`src/rtl/ctrl_seq_if.sv`:
```
// Sequencer bus: program-memory handshake, ALU carry/resume inputs, and the
// strobes and decoded fields that drive the pc and reg_alu blocks.
interface ctrl_seq_if #(
   parameter int IW  = 16,
   parameter int RAW = 3,
   parameter int OPW = 2,
   parameter int AW  = 7,
   parameter int CW  = 16
);
   logic [IW-1:0]  d_in;
   logic           mem_ready;
   logic           cout;
   logic           resume;
   logic           load_ir;
   logic           pc_inc;
   logic           pc_load;
   logic [AW-1:0]  jump_addr;
   logic           wr_reg;
   logic [RAW-1:0] rd_addr_a;
   logic [RAW-1:0] rd_addr_b;
   logic [RAW-1:0] wr_addr;
   logic [OPW-1:0] op;
   logic           halted;
   logic           illegal;
   logic [CW-1:0]  retired;

   modport master (
      input  d_in, mem_ready, cout, resume,
      output load_ir, pc_inc, pc_load, jump_addr, wr_reg,
             rd_addr_a, rd_addr_b, wr_addr, op, halted, illegal, retired
   );

   modport slave (
      output d_in, mem_ready, cout, resume,
      input  load_ir, pc_inc, pc_load, jump_addr, wr_reg,
             rd_addr_a, rd_addr_b, wr_addr, op, halted, illegal, retired
   );
endinterface

```
`src/rtl/ctrl_seq.sv`:
```
// Instruction sequencer: FETCH/EXEC/HALT control with wait-state fetch,
// jump/jump-if-carry decode, sticky illegal flag and retired counter.
module ctrl_seq #(
   parameter int IW  = 16,
   parameter int RAW = 3,
   parameter int OPW = 2,
   parameter int AW  = 7,
   parameter int CW  = 16
) (
   input  logic         clk,
   input  logic         reset,
   ctrl_seq_if.master   bus
);
   localparam int CLW = IW - 3*RAW - OPW;
   localparam logic [CLW-1:0] CLS_ALU  = CLW'(0);
   localparam logic [CLW-1:0] CLS_JC   = CLW'(1);
   localparam logic [CLW-1:0] CLS_JMP  = CLW'(2);
   localparam logic [CLW-1:0] CLS_NOP  = CLW'(3);
   localparam logic [CLW-1:0] CLS_HALT = CLW'(4);

   typedef enum logic [1:0] {S_FETCH, S_EXEC, S_HALT} state_t;

   state_t         r_state, w_next;
   logic [IW-1:0]  r_ir;
   logic           r_illegal;
   logic [CW-1:0]  r_retired;
   logic [CLW-1:0] w_cls;
   logic           w_load_ir, w_pc_inc, w_pc_load, w_wr_reg;

   assign w_cls = r_ir[IW-1:3*RAW+OPW];

   always_ff @(posedge clk) begin
      if (reset) begin
         r_state   <= S_FETCH;
         r_ir      <= '0;
         r_illegal <= 1'b0;
         r_retired <= '0;
      end else begin
         r_state <= w_next;
         if (r_state == S_FETCH && bus.mem_ready)
            r_ir <= bus.d_in;
         if (r_state == S_EXEC) begin
            r_retired <= r_retired + CW'(1);
            if (w_cls > CLS_HALT)
               r_illegal <= 1'b1;
         end
      end
   end

   always_comb begin
      w_next    = r_state;
      w_load_ir = 1'b0;
      w_pc_inc  = 1'b0;
      w_pc_load = 1'b0;
      w_wr_reg  = 1'b0;
      case (r_state)
         S_FETCH: begin
            w_load_ir = 1'b1;
            if (bus.mem_ready)
               w_next = S_EXEC;
         end
         S_EXEC: begin
            w_next = (w_cls == CLS_HALT) ? S_HALT : S_FETCH;
            case (w_cls)
               CLS_ALU: begin
                  w_wr_reg = 1'b1;
                  w_pc_inc = 1'b1;
               end
               CLS_JC: begin
                  w_pc_load = bus.cout;
                  w_pc_inc  = ~bus.cout;
               end
               CLS_JMP:  w_pc_load = 1'b1;
               CLS_NOP:  w_pc_inc  = 1'b1;
               // HALT still advances pc so resume continues past it
               CLS_HALT: w_pc_inc  = 1'b1;
               default:  w_pc_inc  = 1'b1;
            endcase
         end
         S_HALT: begin
            if (bus.resume)
               w_next = S_FETCH;
         end
         default: w_next = S_FETCH;
      endcase
   end

   assign bus.load_ir   = w_load_ir;
   assign bus.pc_inc    = w_pc_inc;
   assign bus.pc_load   = w_pc_load;
   assign bus.wr_reg    = w_wr_reg;
   assign bus.halted    = (r_state == S_HALT);
   assign bus.illegal   = r_illegal;
   assign bus.retired   = r_retired;
   assign bus.jump_addr = r_ir[AW-1:0];
   assign bus.rd_addr_a = r_ir[RAW-1:0];
   assign bus.rd_addr_b = r_ir[2*RAW-1:RAW];
   assign bus.wr_addr   = r_ir[3*RAW-1:2*RAW];
   assign bus.op        = r_ir[3*RAW+OPW-1:3*RAW];
endmodule
```
`src/flat_wrapper.sv`:
```
// flat-port wrapper written by rule: the top's interface ports become plain ports
module ctrl_seq_flat 
#(
   parameter int IW  = 16,
   parameter int RAW = 3,
   parameter int OPW = 2,
   parameter int AW  = 7,
   parameter int CW  = 16
)
  (clk, reset, bus_d_in, bus_mem_ready, bus_cout, bus_resume, bus_load_ir, bus_pc_inc, bus_pc_load, bus_jump_addr, bus_wr_reg, bus_rd_addr_a, bus_rd_addr_b, bus_wr_addr, bus_op, bus_halted, bus_illegal, bus_retired);
  ctrl_seq_if #(.IW(IW), .RAW(RAW), .OPW(OPW), .AW(AW), .CW(CW)) bus_i ();
  input  logic clk;
  input  logic reset;
  input wire logic [$bits(bus_i.d_in)-1:0] bus_d_in;
  input wire logic [$bits(bus_i.mem_ready)-1:0] bus_mem_ready;
  input wire logic [$bits(bus_i.cout)-1:0] bus_cout;
  input wire logic [$bits(bus_i.resume)-1:0] bus_resume;
  output wire logic [$bits(bus_i.load_ir)-1:0] bus_load_ir;
  output wire logic [$bits(bus_i.pc_inc)-1:0] bus_pc_inc;
  output wire logic [$bits(bus_i.pc_load)-1:0] bus_pc_load;
  output wire logic [$bits(bus_i.jump_addr)-1:0] bus_jump_addr;
  output wire logic [$bits(bus_i.wr_reg)-1:0] bus_wr_reg;
  output wire logic [$bits(bus_i.rd_addr_a)-1:0] bus_rd_addr_a;
  output wire logic [$bits(bus_i.rd_addr_b)-1:0] bus_rd_addr_b;
  output wire logic [$bits(bus_i.wr_addr)-1:0] bus_wr_addr;
  output wire logic [$bits(bus_i.op)-1:0] bus_op;
  output wire logic [$bits(bus_i.halted)-1:0] bus_halted;
  output wire logic [$bits(bus_i.illegal)-1:0] bus_illegal;
  output wire logic [$bits(bus_i.retired)-1:0] bus_retired;
  assign bus_i.d_in = bus_d_in;
  assign bus_i.mem_ready = bus_mem_ready;
  assign bus_i.cout = bus_cout;
  assign bus_i.resume = bus_resume;
  assign bus_load_ir = bus_i.load_ir;
  assign bus_pc_inc = bus_i.pc_inc;
  assign bus_pc_load = bus_i.pc_load;
  assign bus_jump_addr = bus_i.jump_addr;
  assign bus_wr_reg = bus_i.wr_reg;
  assign bus_rd_addr_a = bus_i.rd_addr_a;
  assign bus_rd_addr_b = bus_i.rd_addr_b;
  assign bus_wr_addr = bus_i.wr_addr;
  assign bus_op = bus_i.op;
  assign bus_halted = bus_i.halted;
  assign bus_illegal = bus_i.illegal;
  assign bus_retired = bus_i.retired;
  ctrl_seq #(.IW(IW), .RAW(RAW), .OPW(OPW), .AW(AW), .CW(CW)) u_core (.clk(clk), .reset(reset), .bus(bus_i));
endmodule
```
`config.mk`:
```
export PLATFORM = asap7
export DESIGN_NAME = ctrl_seq_flat
export DESIGN_NICKNAME = d
export VERILOG_FILES = /design/src/rtl/ctrl_seq_if.sv /design/src/rtl/ctrl_seq.sv /design/src/flat_wrapper.sv
export SDC_FILE = /design/constraint.sdc
export NUM_CORES = 1
export LEC_CHECK = 0
export BUFFER_PORTS_ARGS = -buffer_cell BUFx2_ASAP7_75t_R
export CORE_ASPECT_RATIO = 1.25
export CORE_MARGIN = 1
export CORE_UTILIZATION = 45
export CORNER = TC
export DETAILED_ROUTE_END_ITERATION = 16
export PLACE_DENSITY_LB_ADDON = 0.05
export SLEW_MARGIN = 25
export SYNTH_ARGS = -nofsm -noshare
export SYNTH_HDL_FRONTEND = slang
export SYNTH_SLANG_ARGS = --single-unit
```
`constraint.sdc`:
```
# times in ps, capacitances in fF
create_clock -name clk -period 525 [get_ports clk]
set_input_delay 52.5 -clock clk [delete_from_list [all_inputs] [get_ports clk]]
set_output_delay 52.5 -clock clk [all_outputs]
set_load 1 [all_outputs]
```
==> impl_metrics.env, run 1 <==
export IMPL_status="completed"
export IMPL_peakVddDrop_mv=1.29
export IMPL_slowest_stage="DFFHQNx1"
export IMPL_ys_seq_area_frac=0.386
export IMPL_endpoint="bus_retired[5]"
export IMPL_cts_max_path_buffers=2
export IMPL_startpoint="u_core.bus.retired[5]$_SDFFE_PP0P_"
export IMPL_cp_max_fo=12
export IMPL_hp_class="in -> reg"
export IMPL_core_rowCount=31
export IMPL_synth_nets=243
export IMPL_grt_max_degree=35
export IMPL_worstHoldPathCells=2
export IMPL_clock_sinks=35
export IMPL_yosys_area_share_xor_xnor=0.0121
export IMPL_rr_endpoint="u_core.bus.retired[15]$_SDFFE_PP0P_"
export IMPL_die_h_um=10.6
export IMPL_finalMaxSlewViolations=0
export IMPL_p_leak_uw=0.0269
export IMPL_synth_distinct_cells=25
export IMPL_timing_rr_start="u_core.bus.retired[3]$_SDFFE_PP0P_"
export IMPL_cp_top_family="buffers and inverters"
export IMPL_grt_pass1_vias=1919
export IMPL_rsz0062_at_grt="no"
export IMPL_drive_gt1_frac=0.427
export IMPL_dieWidth_um=8.86
export IMPL_tritoncts_num_buffers=5
export IMPL_r2r_setup_slack_ps=254
export IMPL_place_port_buffers=60
export IMPL_skew_ps=4.88
export IMPL_hpwl_um=369
export IMPL_crit_chain="INVx1 -> BUFx2"
export IMPL_setup_viol=0
export IMPL_synthAdderAreaFrac=0
export IMPL_antenna_left=0
export IMPL_cp_end_kind="output port"
export IMPL_postLayoutCoreUtil=0.547
export IMPL_cts_setup_buffers=0
export IMPL_start_util=0.465
export IMPL_vias_per_cell=6.04
export IMPL_reg2regPathDepth=4
export IMPL_worst_slew_pin_slew_ps=205
export IMPL_place_congestion=0.520
export IMPL_synth_compound_area_frac=0.199
export IMPL_start_kind="register"
export IMPL_crit_type="reg -> out"
export IMPL_crit_required_ps=473
export IMPL_critPathArrivalTime_ps=252
export IMPL_clk_latency_ps=52
export IMPL_cts_root_buf="BUFx2"
export IMPL_cpPeakStageDelay_ps=94
export IMPL_grt_overflow=0
export IMPL_hold_buffers=0
export IMPL_clock_fmax_mhz=3280
export IMPL_cellPowerDensity_nw_per_um2=5020
export IMPL_synth_yosys_warnings=1
export IMPL_h_tree_depth=2
export IMPL_syn_area_um2=26.5
export IMPL_core_um2=56.9
export IMPL_crit_buf_inv=2
export IMPL_drt_iter0_markers=24
export IMPL_diodes=0
export IMPL_cts_tree="done"
export IMPL_period_needed_ps=304
export IMPL_routed_wl_um=502
export IMPL_synth_seq_cells=35
export IMPL_grt_pass1_wl_um=816
export IMPL_drc=0
export IMPL_path_depth=2
export IMPL_syn_area_per_cell_um2=0.119
export IMPL_clkSlewWorstSetupHoldPaths_ps=31
export IMPL_drv_cap=0
export IMPL_postSynthCellCount=222
export IMPL_top_level_ports=61
export IMPL_synth_comb_area_leader="simple AND/OR/NAND/NOR gates"
export IMPL_slew_headroom=0.359
export IMPL_post_route_period_util=0.580
export IMPL_hold_viol=0
export IMPL_area_delta_synth_final_pct=17.7
export IMPL_nFillCells=348
export IMPL_cts_resized=0
export IMPL_grt_use_total=0.0681
export IMPL_vias=1946
export IMPL_wl_per_cell_um=1.56
export IMPL_setup_tns_ps=0
export IMPL_synthSimpleGateAreaFrac=0.260
export IMPL_die_area_um2=93.7
export IMPL_first_pass_iters=2
export IMPL_final_nets=281
[Yosys cell counts, drive strengths merged]
master / n / share of area
INV: 37 / 0.061
OR5: 4 / 0.018
XNOR2: 2 / 0.012
AO21: 20 / 0.067
OR4: 10 / 0.039
AOI21: 1 / 0.0044
AND2: 12 / 0.040
AND3: 13 / 0.044
OA21: 1 / 0.0039
AO32: 1 / 0.0044
AND4: 1 / 0.0039
NOR2: 13 / 0.043
NAND2: 6 / 0.020
AO31: 4 / 0.035
OAI21: 1 / 0.0044
AND5: 6 / 0.026
OR2: 3 / 0.0099
OR3: 5 / 0.017
DFFHQN: 35 / 0.39
OA211: 18 / 0.079
BUF: 29 / 0.083
[final cells by class]
type	instances	area, um^2	share of cell area
Clock buffer	7	0.685	0.0220
Timing Repair Buffer	60	4.37	0.140
Multi-Input combinational cell	121	12.5	0.400
Inverter	37	1.62	0.0520
Sequential cell	35	10.2	0.328
Tap cell	62	1.81	0.0581
[metrics by stage]
step	instance area, um^2	std cells	total power, uW	hold WS (ps)	worst slack [ps]
2_1_floorplan	26.5	222	108	51.8	273
3_3_place_gp	30.5	315	113	53.8	222
3_5_place_dp	30.5	315	113	54.1	220
4_1_cts	31.1	322	157	15.2	221
5_1_grt	31.1	322	161	14.5	211
6_report	31.1	322	156	16.2	221
[layout by cell type, fill, tap and decap left out, types with 2 or more instances in the layout]
cell type and instances:
AND2x2 12, AND3x1 12, AND5x1 6, AO21x1 18, AO21x2 2, AO31x2 4, BUFx2 65, DFFHQNx1 35
INVx1 37, NAND2x1 6, NOR2x1 13, OA211x2 18, OR2x2 3, OR3x1 5, OR4x1 9, OR5x1 4
XNOR2x2 2
[worst min path at each step]
| stage | startpoint | to | slack, ps |
|---|---|---|---|
| floorplan | u_core.bus.illegal$_SDFFE_PP0P_ | u_core.bus.illegal$_SDFFE_PP0P_ | 52 |
| global placement | u_core.bus.illegal$_SDFFE_PP0P_ | u_core.bus.illegal$_SDFFE_PP0P_ | 54 |
| detailed placement | u_core.bus.illegal$_SDFFE_PP0P_ | u_core.bus.illegal$_SDFFE_PP0P_ | 54 |
| CTS | reset | u_core.bus.illegal$_SDFFE_PP0P_ | 15 |
| global route | reset | u_core.bus.illegal$_SDFFE_PP0P_ | 14 |
| finish | reset | u_core.bus.illegal$_SDFFE_PP0P_ | 16 |
[logic make-up after synthesis]
group | after synthesis
AOI/OAI and AO/OA | 46
xor gates and xnor gates | 2
buffers and inverters | 66
DFF | 35
and+or+nand+nor | 73
[sequential cells by signal (all words and copies together), names as in the netlist]
| signal | cells |
|---|---|
| u_core.bus.illegal | 1 |
| u_core.r_state | 2 |
| u_core.r_ir | 16 |
| u_core.bus.retired | 16 |
[power by group]
group	leakage, uW	internal (uW)	switching (uW)
Sequential	0.00780	82.6	2.35
Combinational	0.0184	13.7	10.7
Clock	0.000784	21.1	25.7
[metal layers]
metal	wire length (um)	share of wire	track usage
M7	0	0	0
M6	0	0	0
M5	24	0.048	0.0274
M4	52	0.10	0.0378
M3	237	0.47	0.140
M2	187	0.37	0.127
(Power assumes the default switching activity.)
==> inputs of run 2 (changes only) <==
- clock period: 525 -> 270 ps (I/O delays scaled with it)
==> impl_metrics.env, run 2 (same netlist as run 1, synthesis figures left out) <==
export IMPL_status="completed"
export IMPL_start_kind="register"
export IMPL_setup_viol=0
export IMPL_hold_buffers=1
export IMPL_start_util=0.465
export IMPL_first_pass_iters=2
export IMPL_cts_tree="done"
export IMPL_grt_max_degree=23
export IMPL_place_congestion=0.522
export IMPL_dpl_worst_slack_ps=14.3
export IMPL_cts_max_path_buffers=2
export IMPL_core_um2=56.9
export IMPL_clock_sinks=35
export IMPL_dieWidth_um=8.86
export IMPL_place_port_buffers=60
export IMPL_cts_resized=0
export IMPL_skew_ps=4.56
export IMPL_vias_per_cell=6.01
export IMPL_drt_iter0_markers=32
export IMPL_drv_cap=0
export IMPL_peakVddDrop_mv=1.88
export IMPL_antenna_left=0
export IMPL_p_leak_uw=0.0286
export IMPL_nFillCells=340
export IMPL_hold_viol=0
export IMPL_wl_per_cell_um=1.54
export IMPL_cellPowerDensity_nw_per_um2=8910
export IMPL_clkSlewWorstSetupHoldPaths_ps=30
export IMPL_clk_latency_ps=51
export IMPL_grt_overflow=0
export IMPL_rsz0062_at_grt="no"
export IMPL_hp_class="in -> reg"
export IMPL_vias=2007
export IMPL_cts_root_buf="BUFx2"
export IMPL_clock_fmax_mhz=3900
export IMPL_setup_tns_ps=0
export IMPL_grt_use_total=0.0695
export IMPL_drive_gt1_frac=0.452
export IMPL_area_delta_synth_final_pct=21.0
export IMPL_postLayoutCoreUtil=0.562
export IMPL_die_area_um2=93.7
export IMPL_drc=0
export IMPL_grt_pass1_vias=1933
export IMPL_die_h_um=10.6
export IMPL_holdWs_ps=3.97
export IMPL_final_nets=294
export IMPL_final_common_cell="BUFx2"
export IMPL_worst_slew_pin_slew_ps=102
export IMPL_setup_ws_ps=13.7
export IMPL_slew_headroom=0.680
export IMPL_critPathArrivalTime_ps=297
export IMPL_cp_end_kind="register"
export IMPL_cp_max_fo=11
export IMPL_cts_setup_buffers=0
export IMPL_crit_type="reg -> reg"
export IMPL_top_level_ports=61
export IMPL_multi_input_area_um2=12.5
export IMPL_routed_wl_um=515
export IMPL_diodes=0
export IMPL_regArea_um2=10.2
export IMPL_finalMaxSlewViolations=0
export IMPL_grt_pass1_wl_um=836
export IMPL_core_rowCount=31
export IMPL_tritoncts_num_buffers=5
export IMPL_hpwl_um=393
export IMPL_layout_common_cells="BUFx2 (67), INVx1 (37), DFFHQNx1 (35)"
export IMPL_crit_required_ps=311
export IMPL_h_tree_depth=2
export IMPL_post_route_period_util=0.949
export IMPL_period_needed_ps=256
==> run 2: per-layer routing <==
metal / global-route usage / wire (um)
M7: 0 / 0
M5: 0.0306 / 30
M4: 0.0378 / 50
M3: 0.138 / 248
M2: 0.134 / 186
M6: 0 / 0
==> run 2: final cells by class <==
class / instances / share of cell area
tap: 62 / 0.0565
inverter: 37 / 0.0505
multi-input combinational: 121 / 0.389
timing repair buffer: 73 / 0.172
clock buffer: 6 / 0.0137
sequential: 35 / 0.319
==> run 2: worst paths after layout <==
path	start	endpoint	slack (ps)	cells after the start
setup / recovery	u_core.bus.retired[2]$_SDFFE_PP0P_	u_core.bus.retired[15]$_SDFFE_PP0P_	14	5
hold / removal	bus_d_in[1]	u_core.r_ir[1]$_SDFFE_PP0P_	4	2
setup reg to reg	u_core.bus.retired[2]$_SDFFE_PP0P_	u_core.bus.retired[15]$_SDFFE_PP0P_	14	5
hold reg to reg	u_core.bus.illegal$_SDFFE_PP0P_	u_core.bus.illegal$_SDFFE_PP0P_	54	1
==> run 2: worst max-delay path, stage by stage, from the launching register on <==
cell and delay, ps:
DFFHQNx1 57, BUFx3 26, NOR2x1 11, AND5x1 80, AND5x1 54, AO21x2 18
==> run 2: where the power goes <==
| group | internal [uW] | switching [uW] | total [uW] |
|---|---|---|---|
| registers | 161 | 3.83 | 164 |
| logic | 28.8 | 22.3 | 51.1 |
| clock network | 22.7 | 47.2 | 69.8 |
==> run 2: metrics by stage <==
step | std cells | power (uW) | cell area [um^2]
2_1_floorplan | 222 | 210 | 26.5
3_3_place_gp | 327 | 222 | 31.5
3_5_place_dp | 327 | 222 | 31.5
4_1_cts | 334 | 287 | 32.0
5_1_grt | 334 | 293 | 32.0
6_report | 334 | 285 | 32.0
